$ cat config.mk
export PLATFORM = asap7
export DESIGN_NAME = seq_divider_flat
export DESIGN_NICKNAME = d
export VERILOG_FILES = /design/src/rtl/seq_divider_if.sv /design/src/rtl/seq_divider.sv /design/src/flat_wrapper.sv
export SDC_FILE = /design/constraint.sdc
export NUM_CORES = 1
export LEC_CHECK = 0
export BUFFER_PORTS_ARGS = -buffer_cell BUFx4_ASAP7_75t_R
export CORE_ASPECT_RATIO = 2
export CORE_MARGIN = 0.75
export CORE_UTILIZATION = 35
export CORNER = TC
export CTS_CLUSTER_SIZE = 16
export DETAILED_ROUTE_END_ITERATION = 16
export PLACE_DENSITY = 0.59
export SETUP_SLACK_MARGIN = 30.0
export SYNTH_ARGS = -nofsm -noshare
export SYNTH_HDL_FRONTEND = slang
export SYNTH_SLANG_ARGS = --single-unit
$ cat constraint.sdc
# times in ps, capacitances in fF
create_clock -name clk -period 1050 [get_ports clk]
set_clock_uncertainty 15 [all_clocks]
set_input_delay 105 -clock clk [delete_from_list [all_inputs] [get_ports clk]]
set_output_delay 105 -clock clk [all_outputs]
set_load 0.5 [all_outputs]
$ cat src/rtl/seq_divider_if.sv
// Request/response bundle for the shared sequential divider.
// The master issues operands with start; the slave reports busy, done and the results.
interface seq_divider_if #(
    parameter int WIDTH = 16
);
    logic             start;
    logic             is_signed;
    logic [WIDTH-1:0] dividend;
    logic [WIDTH-1:0] divisor;
    logic             busy;
    logic             done;
    logic [WIDTH-1:0] quotient;
    logic [WIDTH-1:0] remainder;
    logic             div_by_zero;

    modport master (
        output start, is_signed, dividend, divisor,
        input  busy, done, quotient, remainder, div_by_zero
    );

    modport slave (
        input  start, is_signed, dividend, divisor,
        output busy, done, quotient, remainder, div_by_zero
    );
endinterface

$ cat src/rtl/seq_divider.sv
// Multi-cycle radix-2 restoring divider, unsigned or two's-complement per request.
// Signed ops divide magnitudes and fix up signs afterwards, so the latency is the same in every mode.
module seq_divider #(
    parameter int WIDTH     = 16,
    parameter bit SIGNED_EN = 1'b1
) (
    input  logic       clk,
    input  logic       rst,
    seq_divider_if.slave bus
);
    localparam int CNT_W = $clog2(WIDTH + 1);
    localparam logic [CNT_W-1:0] LAST_ITER = CNT_W'(WIDTH - 1);

    typedef enum logic [1:0] {
        IDLE,
        PREP,
        ITER,
        FIX
    } state_t;

    state_t state;
    state_t state_nxt;
    logic   busy_c;

    // Operands captured at acceptance
    logic signed [WIDTH-1:0] dvd_in;
    logic signed [WIDTH-1:0] dvs_in;
    logic                    op_signed;

    // Iteration datapath
    logic [WIDTH-1:0] rem_acc;
    logic [WIDTH-1:0] quo_acc;
    logic [WIDTH-1:0] dvs_mag;
    logic             q_neg;
    logic             r_neg;
    logic [CNT_W-1:0] cnt;

    // Architectural results
    logic             done_r;
    logic [WIDTH-1:0] quo_out;
    logic [WIDTH-1:0] rem_out;
    logic             dbz_r;

    logic [WIDTH:0]   shifted;
    logic [WIDTH-1:0] diff;
    logic             borrow;
    logic             dvs_zero;

    // |MIN| wraps back to MIN, which is exactly the unsigned magnitude 2^(WIDTH-1).
    function automatic logic [WIDTH-1:0] magnitude(input logic signed [WIDTH-1:0] v,
                                                   input logic sgn);
        logic [WIDTH-1:0] u;
        u = $unsigned(v);
        return (sgn && v[WIDTH-1]) ? (~u + WIDTH'(1)) : u;
    endfunction

    function automatic logic [WIDTH-1:0] apply_sign(input logic [WIDTH-1:0] v,
                                                    input logic neg);
        return neg ? (~v + WIDTH'(1)) : v;
    endfunction

    assign dvs_zero = (dvs_in == '0);

    // Trial subtraction: shifted partial remainder (WIDTH+1 bits) against |divisor|.
    // The kept difference is always below |divisor|, so WIDTH bits hold it.
    always_comb begin
        shifted = {rem_acc, quo_acc[WIDTH-1]};
        borrow  = (shifted < {1'b0, dvs_mag});
        diff    = shifted[WIDTH-1:0] - dvs_mag;
    end

    always_ff @(posedge clk) begin
        if (rst) begin
            state <= IDLE;
        end else begin
            state <= state_nxt;
        end
    end

    always_comb begin
        state_nxt = state;
        busy_c    = 1'b0;
        case (state)
            IDLE: begin
                if (bus.start) state_nxt = PREP;
            end
            PREP: begin
                busy_c    = 1'b1;
                state_nxt = dvs_zero ? IDLE : ITER;
            end
            ITER: begin
                busy_c = 1'b1;
                if (cnt == LAST_ITER) state_nxt = FIX;
            end
            FIX: begin
                busy_c    = 1'b1;
                state_nxt = IDLE;
            end
            default: state_nxt = IDLE;
        endcase
    end

    // Control and result registers: cleared by reset, results held between ops.
    always_ff @(posedge clk) begin
        if (rst) begin
            cnt     <= '0;
            done_r  <= 1'b0;
            quo_out <= '0;
            rem_out <= '0;
            dbz_r   <= 1'b0;
        end else begin
            done_r <= 1'b0;
            case (state)
                IDLE: begin
                    cnt <= '0;
                    if (bus.start) dbz_r <= 1'b0;
                end
                PREP: begin
                    if (dvs_zero) begin
                        quo_out <= '1;
                        rem_out <= $unsigned(dvd_in);
                        dbz_r   <= 1'b1;
                        done_r  <= 1'b1;
                    end
                end
                ITER: begin
                    cnt <= cnt + CNT_W'(1);
                end
                FIX: begin
                    quo_out <= apply_sign(quo_acc, q_neg);
                    rem_out <= apply_sign(rem_acc, r_neg);
                    done_r  <= 1'b1;
                end
                default: ;
            endcase
        end
    end

    // Data-only registers: meaningful only while the FSM is busy, so no reset.
    always_ff @(posedge clk) begin
        case (state)
            IDLE: begin
                if (bus.start) begin
                    dvd_in    <= $signed(bus.dividend);
                    dvs_in    <= $signed(bus.divisor);
                    op_signed <= SIGNED_EN && bus.is_signed;
                end
            end
            PREP: begin
                quo_acc <= magnitude(dvd_in, op_signed);
                rem_acc <= '0;
                dvs_mag <= magnitude(dvs_in, op_signed);
                q_neg   <= op_signed & (dvd_in[WIDTH-1] ^ dvs_in[WIDTH-1]);
                r_neg   <= op_signed & dvd_in[WIDTH-1];
            end
            ITER: begin
                rem_acc <= borrow ? shifted[WIDTH-1:0] : diff;
                quo_acc <= {quo_acc[WIDTH-2:0], ~borrow};
            end
            default: ;
        endcase
    end

    assign bus.busy        = busy_c;
    assign bus.done        = done_r;
    assign bus.quotient    = quo_out;
    assign bus.remainder   = rem_out;
    assign bus.div_by_zero = dbz_r;
endmodule

$ cat src/flat_wrapper.sv
// flat-port wrapper written by rule: the top's interface ports become plain ports
module seq_divider_flat 
#(
    parameter int WIDTH     = 16,
    parameter bit SIGNED_EN = 1'b1
)
  (clk, rst, bus_start, bus_is_signed, bus_dividend, bus_divisor, bus_busy, bus_done, bus_quotient, bus_remainder, bus_div_by_zero);
  seq_divider_if #(.WIDTH(WIDTH)) bus_i ();
  input  logic clk;
  input  logic rst;
  input wire logic [$bits(bus_i.start)-1:0] bus_start;
  input wire logic [$bits(bus_i.is_signed)-1:0] bus_is_signed;
  input wire logic [$bits(bus_i.dividend)-1:0] bus_dividend;
  input wire logic [$bits(bus_i.divisor)-1:0] bus_divisor;
  output wire logic [$bits(bus_i.busy)-1:0] bus_busy;
  output wire logic [$bits(bus_i.done)-1:0] bus_done;
  output wire logic [$bits(bus_i.quotient)-1:0] bus_quotient;
  output wire logic [$bits(bus_i.remainder)-1:0] bus_remainder;
  output wire logic [$bits(bus_i.div_by_zero)-1:0] bus_div_by_zero;
  assign bus_i.start = bus_start;
  assign bus_i.is_signed = bus_is_signed;
  assign bus_i.dividend = bus_dividend;
  assign bus_i.divisor = bus_divisor;
  assign bus_busy = bus_i.busy;
  assign bus_done = bus_i.done;
  assign bus_quotient = bus_i.quotient;
  assign bus_remainder = bus_i.remainder;
  assign bus_div_by_zero = bus_i.div_by_zero;
  seq_divider #(.WIDTH(WIDTH), .SIGNED_EN(SIGNED_EN)) u_core (.clk(clk), .rst(rst), .bus(bus_i));
endmodule
==> metrics.md, run 1 <==
| Metric | Value |
|---|---|
| Outcome | complete, no violations |
| #FFs+latches synth | 124 |
| CP cell instances | AND4x2, AND2x4, AND3x1, AND3x2, AND4x2, AO21x2, NAND2x2, AO221x1, OA211x2 |
| Hold Path Origin | u_core.rem_acc[15]$_SDFFCE_PN0P_ |
| Mapped Cells | 859 |
| Max-Cap Viols | 0 |
| Register area | 36.2 um^2 |
| Core Region | 309 um^2 |
| Post-layout util | 0.405 |
| Wire length on M3 | 1070 um |
| Number of buffers created by CTS | 17 |
| WP buf/inv | 0 |
| Fmax | 2.10 GHz |
| Vias | 7180 |
| Final Max Slew Viols | 0 |
| Most common cell after layout, fill and taps aside | DFFHQNx1 |
| Post-cts gate resize count | 0 |
| Final setup fails | 0 |
| Data required time at the worst endpoint | 1104 ps |
| Pwr dens | 6700 nW/um^2 |
| Crit Reg-Reg Startpoint | u_core.dvs_in[0]$_DFFE_PP_ |
| Startpoint Class | register |
| Design Power | 837 uW |
| Die Ht | 26.4 um |
| M4 wire len | 102 um |
| Synthesized cell area | 109 um^2 |
| Largest delay share family, worst path | simple AND/OR/NAND/NOR gates |
| Final min period | 477 ps |
| WS Path Type | reg2reg |
| Fin. Hold Viols | 0 |
| Clock Latency Late Sink | 79 ps |
| Non-Filler Instances | 1098 |
| Share of layout cells above drive strength 1 | 0.344 |
| Final Routed Wirelength | 2170 um |
| RSZ-0062 raised after global routing | false |
| DIE WIDTH | 14.0 um |
| CP Max Fanout | 32 |
| FILL cells | 1529 |
| Setup bufs post-CTS | 0 |
| Detailed-router iteration count before antenna repair | 4 |
| Port buffer count | 70 |
| Crit share post-route | 0.454 |
| # IOs | 71 |
| Area of the multi-input gates | 64.0 um^2 |
| Site Rows | 92 |
| Worst-Margin Slew | 235 ps |
| Hold buffer count at CTS | 0 |
| WP data arrival | 530 ps |
| Average wire per standard cell | 1.97 um |
| Worst Hold End | u_core.rem_acc[15]$_SDFFCE_PN0P_ |
| Antenna-violating nets left | 0 |
| Slowest stage delay, CP | 76 ps |
| FF-to-FF path depth | 9 |
| Mean post-synth cell area | 0.126 um^2 |
| Most used cell, CP | AND4x2 |
| Min Hold Slack | 38.0 ps |
| CP max-delay cell | DFFHQNx1 |
| Crit path launch | u_core.dvs_in[0]$_DFFE_PP_ |
| Uppermost layer routed | M5 |
| # clock sinks | 124 |
| Synth area leader | DFFHQNx1 |
| Mapped Nets | 896 |
| Setup TNS Final | 0 ps |
| Final net count | 938 |
| Flop2flop setup slack | 573 ps |
| Worst min path class | reg2reg |
| Sequential area share after synthesis | 0.333 |
| Most frequent cells in the layout | DFFHQNx1, AO21x1, INVx1 |
| Number of global-route vias before repair | 6804 |
| Antenna Cells | 0 |
| Pleak | 0.108 uW |
| DRC viols | 0 |
| Netlist cell types | 37 |
| Area contributors post-synth | DFFHQNx1, XNOR2x2, AO21x1 |
| Post-Place Cells | 1066 |
| Top cell type's share of synthesized area | 0.333 |
| FF-to-FF End | u_core.bus.remainder[13]$_SDFFE_PP0P_ |
| Overflow after GRT | 0 |
| Hold Path Depth | 1 |
| Ys Warns | 1 |
| H-Tree Depth | 4 |
| Wl on M2 | 950 um |
| Die area | 368 um^2 |
| CTS clk-pin slew, worst paths | 12 ps |
| DPL Wire Length | 1590 um |
| CTS Root Cell | BUFx8 |
| Vias/cell | 6.54 |
| Max IR drop VDD | 2.08 mV |
| Gp weighted congestion | 0.550 |
| Initial Util | 0.352 |
| CTS tree | built |
| Area delta synth->final | 15.1% |
| Detailed Route Iter0 Violations | 175 |
| Worst slew margin | 0.266 |
| CP endpoint kind | register |
| All-Layer GR Usage | 0.0728 |
| Largest net degree at the start of global routing | 68 |
| CTS Buffer Depth | 2 |
| First-pass GRT wire length | 3410 um |
## metrics by stage
stage	instance area, um^2	setup WS (ps)
after floorplan	109	623
after global placement	118	588
after detailed placement	118	581
after CTS	125	571
after global routing	125	558
final	125	573
## worst max-delay path by stage
stage                                                  endpoint  slack [ps]  depth (start not counted)
after global routing      u_core.bus.remainder[13]$_SDFFE_PP0P_         558                          9
after CTS                 u_core.bus.remainder[13]$_SDFFE_PP0P_         571                          9
after floorplan           u_core.bus.remainder[14]$_SDFFE_PP0P_         623                         10
after detailed placement  u_core.bus.remainder[13]$_SDFFE_PP0P_         581                          9
after global placement    u_core.bus.remainder[13]$_SDFFE_PP0P_         588                          9
final                     u_core.bus.remainder[13]$_SDFFE_PP0P_         573                          9
## worst register-to-register path: cells and delay by family, from the launching register on
kind	cells	stage delay, ps
flip-flops	1	76
AO/OA/AOI/OAI	3	129
AND/OR/NAND/NOR	6	247
## flip-flops by register name, indices dropped and copies added (netlist names)
register                flops
u_core.dvs_in              16
u_core.bus.quotient        16
u_core.op_signed            1
u_core.r_neg                1
u_core.rem_acc             16
u_core.quo_acc             16
u_core.bus.div_by_zero      1
u_core.cnt                  5
u_core.bus.remainder       16
u_core.q_neg                1
u_core.dvs_mag             16
u_core.bus.done             1
u_core.state                2
u_core.dvd_in              16
## cells by family (layout without fill, tap and decap cells)
group | after synthesis | after routing | synth area share
compound gates | 249 | 249 | 0.254
simple gates | 237 | 237 | 0.196
buf+inv | 153 | 208 | 0.0772
flops | 124 | 124 | 0.333
xor+xnor | 85 | 85 | 0.126
fa+ha+maj | 11 | 11 | 0.0140
## layer usage
layer / vias up / GRT usage
M7: - / 0
M2: 3929 / 0.171
M6: 0 / 0
M3: 229 / 0.145
M5: 0 / 0.0212
M1: 2987 / -
M4: 35 / 0.0172
## cell usage after synthesis (all sizes together)
| library cell | count |
|---|---|
| FA | 1 |
| OR3 | 22 |
| AND3 | 34 |
| AND4 | 7 |
| AND5 | 5 |
| DFFHQN | 124 |
| OAI22 | 18 |
| NOR2 | 70 |
| AO32 | 2 |
| OR4 | 1 |
| OA21 | 11 |
| AO211 | 1 |
| XNOR2 | 71 |
| NOR3 | 1 |
| AO22 | 3 |
| AO21 | 122 |
| OA222 | 1 |
| AOI211 | 13 |
| AND2 | 49 |
| OAI21 | 12 |
| OR2 | 14 |
| XOR2 | 14 |
| INV | 101 |
| MAJ | 10 |
| OA22 | 1 |
| BUF | 52 |
| AOI21 | 10 |
| AO221 | 25 |
| OA211 | 30 |
| NAND2 | 34 |
## area by class of cell
class                      count  area share
multi-input combinational    582       0.512
tap                          184      0.0429
clock inverter                 6     0.00408
inverter                     101      0.0354
clock buffer                  26      0.0552
sequential                   124       0.289
timing repair buffer          75      0.0607
## power by group
group	leakage (uW)	switching [uW]	internal [uW]
clock	0.0113	68.6	139
sequential	0.0281	52.4	194
combinational	0.0691	155	229
total	0.108	276	562
(Power assumes the default switching activity.)
==> run 2, diff against run 1 <==
clock period = 460 ps   (was 1050 ps; I/O delays follow)
==> run 2 against run 1 <==
Global-route usage is 0.39 points higher; power is 130% higher; clock-buffer cell count stayed put; register-to-register slack worse by 530 ps; worst setup slack worse by 530 ps; via count is 7.5% higher; cell count is 8.7% higher; combinational power is 140% higher; sequential power is 120% higher; largest cell class unchanged; critical path depth stayed put; maximum frequency is 14% higher; utilization is 2.5 points higher.
==> metrics.md, run 2 (synthesized netlist as in run 1, its figures left out) <==
| Metric | Value |
|---|---|
| H-Tree Depth | 4 |
| Clock Latency Late Sink | 79 ps |
| Share of layout cells above drive strength 1 | 0.410 |
| Most frequent cells in the layout | DFFHQNx1, AO21x1, INVx1 |
| Final net count | 1033 |
| Final Max Slew Viols | 0 |
| Most common cell after layout, fill and taps aside | DFFHQNx1 |
| Largest net degree at the start of global routing | 68 |
| Flop2flop setup slack | 41 ps |
| Die area | 368 um^2 |
| Crit share post-route | 0.910 |
| Detailed-router iteration count before antenna repair | 4 |
| Data required time at the worst endpoint | 502 ps |
| CP Max Fanout | 6 |
| Detailed Route Iter0 Violations | 176 |
| Final min period | 419 ps |
| Port buffer count | 70 |
| FF-to-FF End | u_core.bus.remainder[14]$_SDFFE_PP0P_ |
| P_int | 1320 uW |
| Pleak | 0.118 uW |
| Fin. Hold Viols | 0 |
| Number of global-route vias before repair | 7306 |
| RSZ-0062 raised after global routing | true |
| Final setup fails | 0 |
| Hold Path Depth | 3 |
| All-Layer GR Usage | 0.0767 |
| Startpoint Class | register |
| Max IR drop VDD | 4.56 mV |
| DRC viols | 0 |
| Antenna Cells | 0 |
| # IOs | 71 |
| CTS Root Cell | BUFx8 |
| Overflow after GRT | 0 |
| Worst-Margin Slew | 234 ps |
| Gp weighted congestion | 0.587 |
| CTS clk-pin slew, worst paths | 12 ps |
| Wl on M2 | 971 um |
| CP endpoint kind | register |
| Antenna-violating nets left | 0 |
| Worst Hold End | u_core.cnt[3]$_SDFFE_PP0P_ |
| Hold Path Origin | rst |
| Vias/cell | 6.47 |
| Number of buffers created by CTS | 17 |
| CTS Buffer Depth | 2 |
| Worst min path class | in2reg |
| DPL Wire Length | 1670 um |
| Max-Cap Viols | 0 |
| Clk pwr share | 0.247 |
| Worst slew margin | 0.270 |
| Sw power | 638 uW |
| FF-to-FF path depth | 9 |
| Wire length on M3 | 1120 um |
| WS Path Type | reg2reg |
| First-pass GRT wire length | 3600 um |
| Sequential Power Share | 0.280 |
| Sw Ratio | 0.327 |
| Initial Util | 0.352 |
| M4 wire len | 137 um |
| Site Rows | 92 |
| Average wire per standard cell | 1.91 um |
| Outcome | complete, no violations |
| Final Routed Wirelength | 2280 um |
| Vias | 7717 |
| CTS tree | built |
| Logic pwr share | 0.473 |
| Fmax | 2.39 GHz |
| Core Region | 309 um^2 |
| # clock sinks | 124 |
| Crit Reg-Reg Startpoint | u_core.rem_acc[2]$_SDFFCE_PN0P_ |
| Post-layout util | 0.430 |
| Pwr dens | 14700 nW/um^2 |
| WP data arrival | 461 ps |
| Area delta synth->final | 22.1% |
| Crit path launch | u_core.rem_acc[2]$_SDFFCE_PN0P_ |
| Die Ht | 26.4 um |
| Setup TNS Final | 0 ps |
| DIE WIDTH | 14.0 um |
## run 2: changes by cell type in the layout (fill, tap and decap cells not counted), moves of 2 or more
cell | previous run | this run
BUFx10 | 3 | 1
BUFx2 | 1 | 69
BUFx3 | 5 | 30
BUFx6f | 0 | 2
DFFHQNx1 | 124 | 122
DFFHQNx2 | 0 | 2
## run 2: per-layer routing
| layer | share of wire | track usage | vias to the layer above |
|---|---|---|---|
| M4 | 0.060 | 0.0208 | 41 |
| M3 | 0.49 | 0.154 | 299 |
| M7 | 0 | 0 | - |
| M6 | 0 | 0 | 0 |
| M5 | 0.018 | 0.0190 | 0 |
| M1 | - | - | 3177 |
| M2 | 0.43 | 0.179 | 4200 |
## run 2: metrics by stage
step | hold slack (ps) | instance area [um^2] | total power (uW) | cells | setup WS (ps)
global placement | 37.2 | 120 | 1460 | 1089 | 26.3
detailed placement | 37.2 | 120 | 1470 | 1089 | 27.0
finish | 13.8 | 133 | 1950 | 1193 | 41.2
CTS | 10.9 | 133 | 1960 | 1193 | 34.6
floorplan | 35.7 | 109 | 1360 | 859 | 32.5
global route | 10.9 | 133 | 2020 | 1193 | 29.4
## run 2: layout make-up
cell class              count  area [um^2]
inverters                 101         4.43
clock buffers              26         7.04
well taps                 184         5.37
repair buffers            170         15.0
clock inverters             6        0.496
multi-input cells         582         64.1
fillers                  1542          176
flip-flops and latches    124         36.2
## run 2: worst max path at each step
stage / endpoint / slack (ps) / depth (start not counted)
6_report: u_core.bus.remainder[14]$_SDFFE_PP0P_ / 41 / 9
5_1_grt: u_core.bus.remainder[14]$_SDFFE_PP0P_ / 29 / 9
4_1_cts: u_core.bus.remainder[14]$_SDFFE_PP0P_ / 35 / 9
3_5_place_dp: u_core.rem_acc[0]$_SDFFCE_PN0P_ / 27 / 9
3_3_place_gp: u_core.rem_acc[3]$_SDFFCE_PN0P_ / 26 / 9
2_1_floorplan: u_core.bus.remainder[14]$_SDFFE_PP0P_ / 33 / 10
## run 2: repair_timing
action | CTS | global route
resized for setup | 2 | 3
hold endpoints to repair | 38 | 0
setup buffers | 4 | 0
setup endpoints to repair | 23 | 4
pin swaps | 1 | 0
hold buffers | 68 | 0
cloned | 0 | 0
## run 2: critical path: stages, from the launching register on
cell and delay [ps]:
DFFHQNx1 71, AND5x1 54, AND3x2 40, AND5x1 50, AND3x1 30, OR2x2 21, XNOR2x2 35, OR3x1 28
OA211x2 38, AOI211x1 15
## run 2: power by group through the flow
| stage | sequential (uW) | combinational, uW | clock [uW] |
|---|---|---|---|
| 2_1_floorplan | 528 | 833 | 0 |
| 3_3_place_gp | 555 | 908 | 0 |
| 3_5_place_dp | 555 | 914 | 0 |
| 4_1_cts | 548 | 926 | 487 |
| 5_1_grt | 555 | 966 | 499 |
| 6_report | 547 | 924 | 483 |
